===== config.mk =====
export PLATFORM = ihp-sg13g2
export DESIGN_NAME = shift_seq
export DESIGN_NICKNAME = d
export VERILOG_FILES = /design/src/rtl/alu_pkg.sv /design/src/rtl/shift_stage.sv /design/src/rtl/shift_seq.sv
export SDC_FILE = /design/constraint.sdc
export NUM_CORES = 1
export LEC_CHECK = 0
export BUFFER_PORTS_ARGS = -buffer_cell sg13g2_buf_2
export CORE_UTILIZATION = 50
export CTS_BUF_LIST = sg13g2_buf_16
export DETAILED_ROUTE_END_ITERATION = 16
export GPL_TIMING_DRIVEN = 0
export PLACE_DENSITY = 0.7
export SLEW_MARGIN = 25
export SYNTH_ARGS = -nofsm -noshare
export SYNTH_HDL_FRONTEND = slang
export SYNTH_SLANG_ARGS = --single-unit

===== constraint.sdc =====
create_clock -name clock -period 1.8 [get_ports clock]
set_input_delay 0.27 -clock clock [delete_from_list [all_inputs] [get_ports clock]]
set_output_delay 0.27 -clock clock [all_outputs]
set_load 0.005 [all_outputs]

===== src/rtl/alu_pkg.sv =====
// alu_pkg: constants and state type shared by the ALU shift path.
`default_nettype none

package alu_pkg;
  localparam int WIDTH = 32;
  localparam int AMT_W = $clog2(WIDTH);
  localparam int CNT_W = 3;

  localparam logic DIR_SLL = 1'b0;
  localparam logic DIR_SRA = 1'b1;

  typedef enum logic [1:0] {
    IDLE  = 2'd0,
    SHIFT = 2'd1,
    DONE  = 2'd2
  } shift_state_t;
endpackage

`default_nettype wire


===== src/rtl/shift_stage.sv =====
// shift_stage: one combinational log-shifter stage, shifts by 2^stage when enabled.
`default_nettype none

module shift_stage
  import alu_pkg::*;
(
  input  logic [WIDTH-1:0] i_data,
  input  logic [CNT_W-1:0] i_stage,
  input  logic             i_en,
  input  logic             i_dir,
  output logic [WIDTH-1:0] o_data
);

  logic [7:0] w_dist;

  assign w_dist = 8'd1 << i_stage;

  always_comb begin
    o_data = i_data;
    if (i_en) begin
      if (i_dir == DIR_SRA) begin
        o_data = $unsigned($signed(i_data) >>> w_dist);
      end else begin
        o_data = i_data << w_dist;
      end
    end
  end

endmodule

`default_nettype wire


===== src/rtl/shift_seq.sv =====
// shift_seq: iterative sll/sra shifter, one log stage per clock behind a start/done handshake.
`default_nettype none

module shift_seq
  import alu_pkg::*;
(
  input  logic             clock,
  input  logic             reset_n,
  input  logic             start,
  input  logic [WIDTH-1:0] in,
  input  logic [AMT_W-1:0] amt,
  input  logic             dir,
  output logic [WIDTH-1:0] out,
  output logic             busy,
  output logic             done
);

  shift_state_t     r_state;
  logic [CNT_W-1:0] r_cnt;
  logic [WIDTH-1:0] r_work;
  logic [AMT_W-1:0] r_amt;
  logic             r_dir;
  logic [WIDTH-1:0] r_out;

  logic [WIDTH-1:0] w_stage_out;
  logic             w_en;
  logic             w_last;

  assign w_en   = r_amt[r_cnt];
  assign w_last = (r_cnt == CNT_W'(AMT_W - 1));

  // Single stage instance reused every cycle; the counter selects the distance.
  shift_stage u_stage (
    .i_data  (r_work),
    .i_stage (r_cnt),
    .i_en    (w_en),
    .i_dir   (r_dir),
    .o_data  (w_stage_out)
  );

  always_ff @(posedge clock or negedge reset_n) begin
    if (!reset_n) begin
      r_state <= IDLE;
      r_cnt   <= '0;
      r_work  <= '0;
      r_amt   <= '0;
      r_dir   <= 1'b0;
      r_out   <= '0;
    end else begin
      case (r_state)
        IDLE, DONE: begin
          if (start) begin
            r_work  <= in;
            r_amt   <= amt;
            r_dir   <= dir;
            r_cnt   <= '0;
            r_state <= SHIFT;
          end else begin
            r_state <= IDLE;
          end
        end
        SHIFT: begin
          r_work <= w_stage_out;
          r_cnt  <= r_cnt + 3'd1;
          if (w_last) begin
            r_out   <= w_stage_out;
            r_state <= DONE;
          end
        end
        default: r_state <= IDLE;
      endcase
    end
  end

  assign out  = r_out;
  assign busy = (r_state == SHIFT);
  assign done = (r_state == DONE);

endmodule

`default_nettype wire


==> key figures, run 1 <==
Synthesis
  – Most frequent cell after synthesis: o21ai_1
  – Synth area leaders: dfrbpq_1, o21ai_1, nand2_1, a221oi_1, mux4_1
  – Primary FF master, synth: dfrbpq_1
  – Syn avg cell area: 13.6 um^2
  – Cell taking the most area after synthesis: dfrbpq_1
  – Top-area cell type share of the netlist area: 32.2%
  – Cells after synthesis: 837
  – Seq cells post-synth: 75
  – Commonest cells in the netlist: o21ai_1, nand2_1, dfrbpq_1
  – Sequential cell area fraction in the yosys report: 32.2%
  – Cell Area, Synth: 0.0114 mm^2
  – Yosys warnings: 1
  – Synthesized net count: 878
  – Yosys cell types: 32

GRT
  – Vias in the first global route: 7852
  – Overflow after GRT: 0
  – First-pass GRT wire length: 60900 um
  – Largest net degree at the start of global routing: 17
  – Initial antenna violation count: 0
  – GRT Resource Usage Total: 16.5%

Timing
  – Slew margin rel.: 85.6%
  – Setup_tns: -0.0307 ns
  – Fin crit share: 101%
  – Max Slew Vio Count: 0
  – Max Clock Skew: 0.00867 ns
  – Final setup viols: 3
  – Hold Vio Cnt, Final: 0
  – Slew of the pin with the lowest slew margin: 0.362 ns
  – Max-fanout violation count: 1
  – Unrepaired setup endpoints after global routing: yes
  – Setup ws final: -0.0198 ns
  – FMAX: 0.550 GHz
  – Minimum clock period: 1.82 ns

Route
  – Pre-antenna DRT Iters: 5
  – DR WL Metal3: 17900 um
  – Final ANT Viol Nets: 0
  – Avg Vias per Cell: 7.89
  – Routed length per placed instance: 41.8 um
  – Top Layer Used: Metal5
  – DRC errors left: 0
  – Via count: 8078
  – Metal4 routed WL: 7530 um
  – Routed WL: 42800 um
  – WL Metal2: 14700 um
  – Drt initial violations: 1268

Cells and area
  – Synth-to-Final Area Change: 21.8%
  – Layout cell share with drive strength beyond 1: 21.9%
  – Fin nets: 1062
  – Non-Filler Instances: 1024
  – Ant diodes: 0

Floorplanning
  – Die Y: 186 um
  – IO Pins: 75
  – Total core area: 0.0222 mm^2
  – Die area: 0.0346 mm^2
  – # Taps: 0
  – Starting density of the core: 51.3%
  – Die extent in x: 186 um
  – Row count: 39

Worst setup path
  – CP Data Required Time: 1.89 ns
  – Crit path DAT: 1.91 ns
  – Crit end category: register
  – Crit-path max FO: 8
  – Setup crit start kind: register
  – Crit Path Class: register to register

Place
  – Dpl hpwl: 33500 um
  – Placed cells: 997
  – IO Port Bufs: 74
  – GP Congestion: 0.729

Worst hold path
  – HP Class: input port to register

Power
  – PwrDens: 1080 mW/mm^2
  – Peak supply drop: 15.8 mV
  – Lkg Pwr: 615 nW

Clock network
  – CTS root buf: buf_16
  – Clock buffer depth: 2
  – CTS clock-pin slew for the worst setup and hold paths: 0.02 ns
  – CTS tree: built
  – Total CTS buffers: 17
  – Htree depth: 4
  – Clock Latency Late Sink: 0.22 ns
  – # clock sinks: 75

Status
  – Status: finished, violations left
  – Failing checks: fanout limit, setup timing

Run
  – Max Cap Viol: 0
layout make-up:
type,instances,area (um^2)
inverter,38,218
fill,1204,8330
clock inverter,5,27.2
multi-input combinational,622,6500
sequential,75,3680
clock buffer,17,771
timing repair buffer,165,1600
buffer,102,1100
cells by family after synthesis:
logic type	synth area share [%]
simple gates	21.0
flops	32.2
buf+inv	11.5
mux	8.35
compound gates	26.9
placed cells by master, fill, tap and decap left out, types with 4 or more instances in the layout:
cell type	n
a22oi_1	46
nor2_1	66
nand2b_1	35
or2_1	7
nand3_1	25
buf_16	18
nand2_1	91
buf_1	85
nand2_2	4
buf_4	28
a221oi_1	42
o21ai_1	121
inv_1	39
nor2_2	5
a21oi_2	4
buf_2	136
mux4_1	15
buf_8	17
nor2b_1	16
nor3_1	13
a21o_1	23
mux2_1	21
dfrbpq_1	74
a21oi_1	59
and2_1	12
layer usage:
| layer | track usage (%) | vias to the layer above |
|---|---|---|
| Metal2 | 33.6 | 3479 |
| Metal3 | 25.6 | 886 |
| Metal5 | 2.48 | - |
| Metal1 | - | 3417 |
| Metal4 | 5.14 | 296 |
metrics by stage:
step | cell area [um^2] | hold WS, ns | util, % | power [mW] | setup slack [ns]
after floorplan | 11400 | 0.270 | - | 9.00 | 0.552
after global placement | 12100 | 0.271 | 54.4 | 11.6 | 0.132
after detailed placement | 12700 | 0.276 | 57.2 | 12.1 | -0.720
after CTS | 13700 | 0.198 | 61.6 | 14.4 | 0.000376
after global routing | 13900 | 0.169 | 62.5 | 15.5 | -0.0405
final | 13900 | 0.210 | 62.5 | 15.0 | -0.0198
power by group:
part	internal, mW	total [mW]	switching (mW)
Combinational	3.70	9.41	5.71
Sequential	3.44	3.69	0.251
Clock	1.37	1.94	0.574
Total	8.50	15.0	6.54
critical path, stage by stage (launching register included):
cell and delay [ns]:
dfrbpq_2 0.18, buf_8 0.07, buf_8 0.08, buf_8 0.07
buf_2 0.12, buf_2 0.12, buf_4 0.12, buf_2 0.12
buf_4 0.13, o21ai_1 0.23, a21oi_2 0.14, nor4_1 0.19
o21ai_1 0.09
timing repair:
action | in CTS | in global routing
pin swaps | 3 | 12
gates resized for setup | 56 | 36
endpoints found under the hold margin | 0 | 0
hold buffers | 0 | 0
setup buffers | 1 | 4
cloned | 0 | 0
setup endpoints to repair | 67 | 63
sequential cells by signal, indices dropped and copies added (netlist names):
signal and cells:
r_dir 1, r_work 32, r_cnt 3, r_state 2, r_amt 5, out 32
path summary, 6_finish.rpt:
path,slack (ns),endpoint,cells after the start,from
hold reg to reg,0.28,out[27],2,out[27]
setup / recovery,-0.02,r_work[6],12,r_cnt[2]
min in group asynchronous,0.42,r_work[7],2,reset_n
max in group asynchronous,0.79,out[21],4,reset_n
hold / removal,0.21,r_dir,3,dir
setup reg to reg,-0.02,r_work[6],12,r_cnt[2]
No activity file was read; power rests on OpenSTA's default activity.
==> inputs of run 2 (changes only) <==
--- a/config.mk
+++ b/config.mk
@@ -11,6 +11,7 @@
 export DETAILED_ROUTE_END_ITERATION = 16
 export GPL_TIMING_DRIVEN = 0
 export PLACE_DENSITY = 0.7
+export REMOVE_ABC_BUFFERS = 1
 export SLEW_MARGIN = 25
 export SYNTH_ARGS = -nofsm -noshare
 export SYNTH_HDL_FRONTEND = slang
==> run 2 against run 1 <==
Net effect:
- the flow finishes with violations (fanout limit)
- via count fell by 7.1%
- first-iteration DRC count shrank 33%
- largest power group unchanged
- clock skew is 0.0058 ns higher
- non-clock buffer count shrank 42
- core utilization fell by 2.0 points
- largest cell class unchanged
- critical path type unchanged
- wire length fell by 17%
- die area unchanged
- global-route usage shrank 2.9 points
- sequential power is 12% higher
- clock power is essentially flat
- hold slack improved by 0.0086 ns
- setup slack better by 0.052 ns
==> key figures, run 2 (synthesis results as in run 1) <==
Status
  – Status: finished, violations left
  – Failing checks: fanout limit

Cells and area
  – Layout cell share with drive strength beyond 1: 17.3%
  – Ant diodes: 0
  – Fin area: 0.0135 mm^2
  – Synth-to-Final Area Change: 18.0%
  – Fin nets: 1020
  – Most frequent cells in the layout: o21ai_1, buf_1, buf_2, nand2_1, dfrbpq_1
  – Most common cell after layout, fill and taps aside: o21ai_1
  – Layout fillers: 1217
  – Non-Filler Instances: 982

Power
  – Total Power: 14.1 mW
  – Switching share of power: 41.5%
  – Sw power: 5.86 mW
  – Peak supply drop: 12.9 mV
  – Power share of the clock group: 13.7%
  – Sequential Power Share: 29.3%
  – Lkg Pwr: 637 nW
  – PwrDens: 1050 mW/mm^2
  – Internal power: 8.24 mW
  – Comb power frac: 57.0%

Worst hold path
  – WHS Path Cells: 3
  – HP Class: input port to register
  – Hold endpoint: r_dir
  – Min-delay src: dir

Worst setup path
  – Setup crit start kind: register
  – Crit path DAT: 1.86 ns
  – Family with the most delay on the worst path: buffers and inverters
  – Crit-path most repeated cell: buf_4
  – Worst path cell trace: buf_8, buf_4, buf_4, nor2_2, nand3_1, buf_4, buf_2, buf_1, or2_1, a21oi_1, nor4_1, a21oi_1
  – R2R setup slack: 0.03 ns
  – Buf+Inv Stages, Crit Path: 6
  – Crit end category: register
  – CP max-delay cell: dfrbpq_2
  – Crit-path max FO: 8
  – CP Data Required Time: 1.90 ns
  – Crit Path Class: register to register
  – R2R Path Start: r_cnt[1]
  – Worst R2R End: out[6]
  – Crit path largest cell delay: 0.24 ns
  – Reg2Reg Depth: 12

Floorplanning
  – # Taps: 0
  – Die Y: 186 um
  – IO Pins: 75
  – Die area: 0.0346 mm^2
  – Starting density of the core: 51.3%
  – Total core area: 0.0222 mm^2
  – Row count: 39
  – Die extent in x: 186 um

Timing
  – Max Clock Skew: 0.0145 ns
  – Max Slew Vio Count: 0
  – FMAX: 0.566 GHz
  – Max-fanout violation count: 1
  – Fin crit share: 98.2%
  – Minimum clock period: 1.77 ns
  – Slew margin rel.: 88.4%
  – Final setup viols: 0
  – Unrepaired setup endpoints after global routing: yes
  – Slew of the pin with the lowest slew margin: 0.290 ns
  – Hold Vio Cnt, Final: 0

Run
  – Max Cap Viol: 0

GRT
  – Overflow after GRT: 0
  – First-pass GRT wire length: 52200 um
  – Vias in the first global route: 7101
  – GRT Resource Usage Total: 13.6%
  – Largest net degree at the start of global routing: 17
  – Initial antenna violation count: 0

Place
  – Dpl hpwl: 27300 um
  – Cell Area, Placed: 0.0119 mm^2
  – Placed cells: 935
  – GP Congestion: 0.553
  – IO Port Bufs: 74

Clock network
  – Clock Latency Late Sink: 0.23 ns
  – CTS clock-pin slew for the worst setup and hold paths: 0.02 ns
  – Post-CTS Hold Fix Bufs: 0
  – Total CTS buffers: 17
  – CTS root buf: buf_16
  – CTS tree: built
  – Clock buffer depth: 2
  – Htree depth: 4
  – # clock sinks: 75

Route
  – Drt initial violations: 854
  – WL Metal2: 14500 um
  – Avg Vias per Cell: 7.64
  – DRC errors left: 0
  – Final ANT Viol Nets: 0
  – Metal4 routed WL: 4750 um
  – Routed length per placed instance: 36.1 um
  – DR WL Metal3: 15500 um
  – Via count: 7505
  – Routed WL: 35400 um
  – Pre-antenna DRT Iters: 5
## run 2: cell types whose count changed in the layout (fill, tap and decap cells not counted), sizes merged
cell,before,now
buf,284,242
## run 2: cell type report
type | count | area [um^2] | share of cell area (%)
clock buffer | 17 | 771 | 5.73
clock inverter | 5 | 27.2 | 0.202
inverter | 38 | 223 | 1.66
multi-input combinational | 622 | 6460 | 48.0
sequential | 75 | 3680 | 27.3
timing repair buffer | 225 | 2290 | 17.0
## run 2: through the flow
step,util [%],TNS [ns],hold slack (ns),worst slack [ns]
3_5_place_dp,53.6,-47.70,0.275,-1.18
2_1_floorplan,-,-58.76,0.270,-0.999
5_1_grt,60.6,-0.187,0.179,-0.0471
3_3_place_gp,49.4,-136.31,0.271,-2.49
6_report,60.6,0,0.219,0.0325
4_1_cts,58.8,-0.00493,0.198,-0.00355
## run 2: routing by layer
layer | GRT usage (%) | part of all wire [%]
Metal5 | 0.186 | 1.9
Metal4 | 1.94 | 13
Metal3 | 22.4 | 44
Metal2 | 30.9 | 41
## run 2: timing repair
action / in CTS / in global routing
resized for setup: 83 / 41
gates cloned: 0 / 0
pin swaps: 6 / 12
endpoints found under the setup margin: 66 / 54
setup buffers: 11 / 23
hold endpoints to repair: 0 / 0
## run 2: power groups by stage
stage / logic [mW] / registers, mW / clock network [mW]
2_1_floorplan: 4.13 / 4.19 / 0
3_3_place_gp: 5.86 / 4.59 / 0
3_5_place_dp: 6.80 / 4.07 / 0
4_1_cts: 7.25 / 4.09 / 1.96
5_1_grt: 8.56 / 4.19 / 2.03
6_report: 8.04 / 4.13 / 1.93
## run 2: how the worst max path moves through the flow
stage | from | end | cells after the start
after floorplan | r_cnt[2] | out[26] | 6
after global routing | r_work[31] | r_work[17] | 8
final | r_cnt[1] | out[6] | 12
after CTS | r_cnt[0] | r_work[1] | 12
after global placement | r_cnt[2] | out[5] | 6
after detailed placement | r_cnt[1] | r_work[26] | 15
## run 2: tightest hold or removal path: stages
cell     delay [ns]
buf_2          0.06
nand2_1        0.03
o21ai_1        0.04
==> inputs of run 3 (changes only) <==
--- a/config.mk
+++ b/config.mk
@@ -10,6 +10,7 @@
 export CTS_BUF_LIST = sg13g2_buf_16
 export DETAILED_ROUTE_END_ITERATION = 16
 export GPL_TIMING_DRIVEN = 0
+export MAX_ROUTING_LAYER = Metal4
 export PLACE_DENSITY = 0.7
 export REMOVE_ABC_BUFFERS = 1
 export SLEW_MARGIN = 25
==> run 3 against run 2 <==
Net effect:
- die area unchanged
- final area up 0.27%
- core utilization up 0.16 points
- maximum frequency up 0.53%
- final cell count down 0.41%
- the run still ends with fanout limit unresolved
- count of clock-buffer cells in the layout unchanged
- critical path depth down 3
- largest cell class unchanged
- sequential share of layout area down 0.074 points
- setup slack better by 0.0093 ns
- highest routed layer is now Metal4
- clock skew up 0.00064 ns
==> key figures, run 3 (synthesis results as in run 1) <==
Timing
  – Fin crit share: 97.7%
  – Slew margin rel.: 88.1%
  – Setup ws final: 0.0418 ns
  – FMAX: 0.569 GHz
  – Hold Vio Cnt, Final: 0
  – Final setup viols: 0
  – WHS: 0.218 ns
  – Max Clock Skew: 0.0151 ns
  – Max Slew Vio Count: 0
  – Max-fanout violation count: 1
  – Unrepaired setup endpoints after global routing: yes
  – Slew of the pin with the lowest slew margin: 0.298 ns
  – Minimum clock period: 1.76 ns

Cells and area
  – Most frequent cells in the layout: o21ai_1, buf_2, buf_1, nand2_1, dfrbpq_1
  – Layout cell share with drive strength beyond 1: 17.8%
  – Ant diodes: 0
  – Fin nets: 1016
  – Most common cell after layout, fill and taps aside: o21ai_1
  – Layout fillers: 1217
  – Synth-to-Final Area Change: 18.3%

Floorplanning
  – Die extent in x: 186 um
  – Row count: 39
  – Die Y: 186 um
  – IO Pins: 75
  – Starting density of the core: 51.3%
  – # Taps: 0
  – Total core area: 0.0222 mm^2
  – Die area: 0.0346 mm^2

Route
  – Avg Vias per Cell: 7.70
  – Final ANT Viol Nets: 0
  – Routed WL: 35500 um
  – Drt initial violations: 1030
  – Via count: 7527
  – DRC errors left: 0
  – Pre-antenna DRT Iters: 5
  – Routed length per placed instance: 36.3 um

Worst setup path
  – Setup crit start kind: register
  – Crit path DAT: 1.83 ns
  – Crit-path most repeated cell: a221oi_1
  – Crit Path Class: register to register
  – Worst path cell trace: buf_1, buf_4, buf_4, nor2b_2, a221oi_1, o21ai_1, nand3_1, a221oi_1, a221oi_1
  – Crit end category: register
  – Crit path largest cell delay: 0.27 ns
  – CP max-delay cell: a221oi_1
  – Crit-path max FO: 8
  – Family with the most delay on the worst path: compound AO/OA/AOI/OAI gates
  – CP Data Required Time: 1.88 ns
  – Buf+Inv Stages, Crit Path: 3

Worst hold path
  – HP Class: input port to register

Clock network
  – CTS tree: built
  – Htree depth: 4
  – Clock Latency Late Sink: 0.23 ns
  – Total CTS buffers: 17
  – CTS root buf: buf_16
  – Post-CTS Hold Fix Bufs: 0
  – Clock buffer depth: 2
  – CTS clock-pin slew for the worst setup and hold paths: 0.02 ns
  – # clock sinks: 75

Place
  – GP Congestion: 0.692
  – Dpl hpwl: 27300 um
  – Dpl ws: -1.18 ns
  – IO Port Bufs: 74

Status
  – Status: finished, violations left
  – Failing checks: fanout limit

GRT
  – First-pass GRT wire length: 52300 um
  – Overflow after GRT: 0
  – Largest net degree at the start of global routing: 17
  – GRT Resource Usage Total: 18.8%
  – Vias in the first global route: 7153
  – Initial antenna violation count: 0

Run
  – Max Cap Viol: 0
==> run 3: cell count changes in the layout (fill, tap and decap cells not counted), sizes merged <==
cell,delta
buf,-4
==> run 3: area by class of cell <==
cell class / count / area [um^2] / share of cell area (%)
sequential: 75 / 3680 / 27.3
timing repair buffer: 221 / 2320 / 17.2
clock buffer: 17 / 771 / 5.71
multi-input combinational: 622 / 6470 / 47.9
clock inverter: 5 / 27.2 / 0.202
inverter: 38 / 223 / 1.65
==> run 3: worst paths after layout <==
kind	from	end	slack, ns	depth (start not counted)
min	dir	r_dir	0.22	3
max	r_cnt[2]	r_work[17]	0.04	9
min reg2reg	out[25]	out[25]	0.28	2
min in group asynchronous	reset_n	r_work[6]	0.53	2
max reg2reg	r_cnt[2]	r_work[17]	0.04	9
max in group asynchronous	reset_n	out[25]	0.69	4
==> run 3: through the flow <==
step           instance area, um^2  utilization [%]  TNS [ns]  cells
2_1_floorplan                10300                -    -58.76    735
5_1_grt                      13500             60.7   -0.0719    978
3_3_place_gp                 11000             49.4   -136.31    809
3_5_place_dp                 11900             53.6    -47.70    935
4_1_cts                      13100             58.8  -0.00493    962
6_report                     13500             60.7         0    978
==> run 3: worst register-to-register path, delay by kind of cell (launching register included) <==
kind / cells / stage delay (ns)
buffers and inverters: 3 / 0.36
AO/OA/AOI/OAI: 4 / 0.63
AND/OR/NAND/NOR: 2 / 0.42
flip-flops: 1 / 0.21
==> run 3: metal layers <==
layer | routed length, um | global-route usage [%] | up-vias
Metal1 | - | - | 3322
Metal2 | 14300 | 30.7 | 3455
Metal3 | 16300 | 22.7 | 750
Metal4 | 4940 | 2.08 | 0
Metal5 | 0 | - | -
==> run 3: timing repair <==
action                                 4_1_cts  5_1_grt
endpoints found under the hold margin        0        0
setup buffers                               11       19
pin swaps                                    6       12
setup endpoints to repair                   66       54
resized for setup                           83       46
Power of run 3 is not shown: default switching activity piles up to over one toggle a cycle in this logic, so the estimate is an artifact.
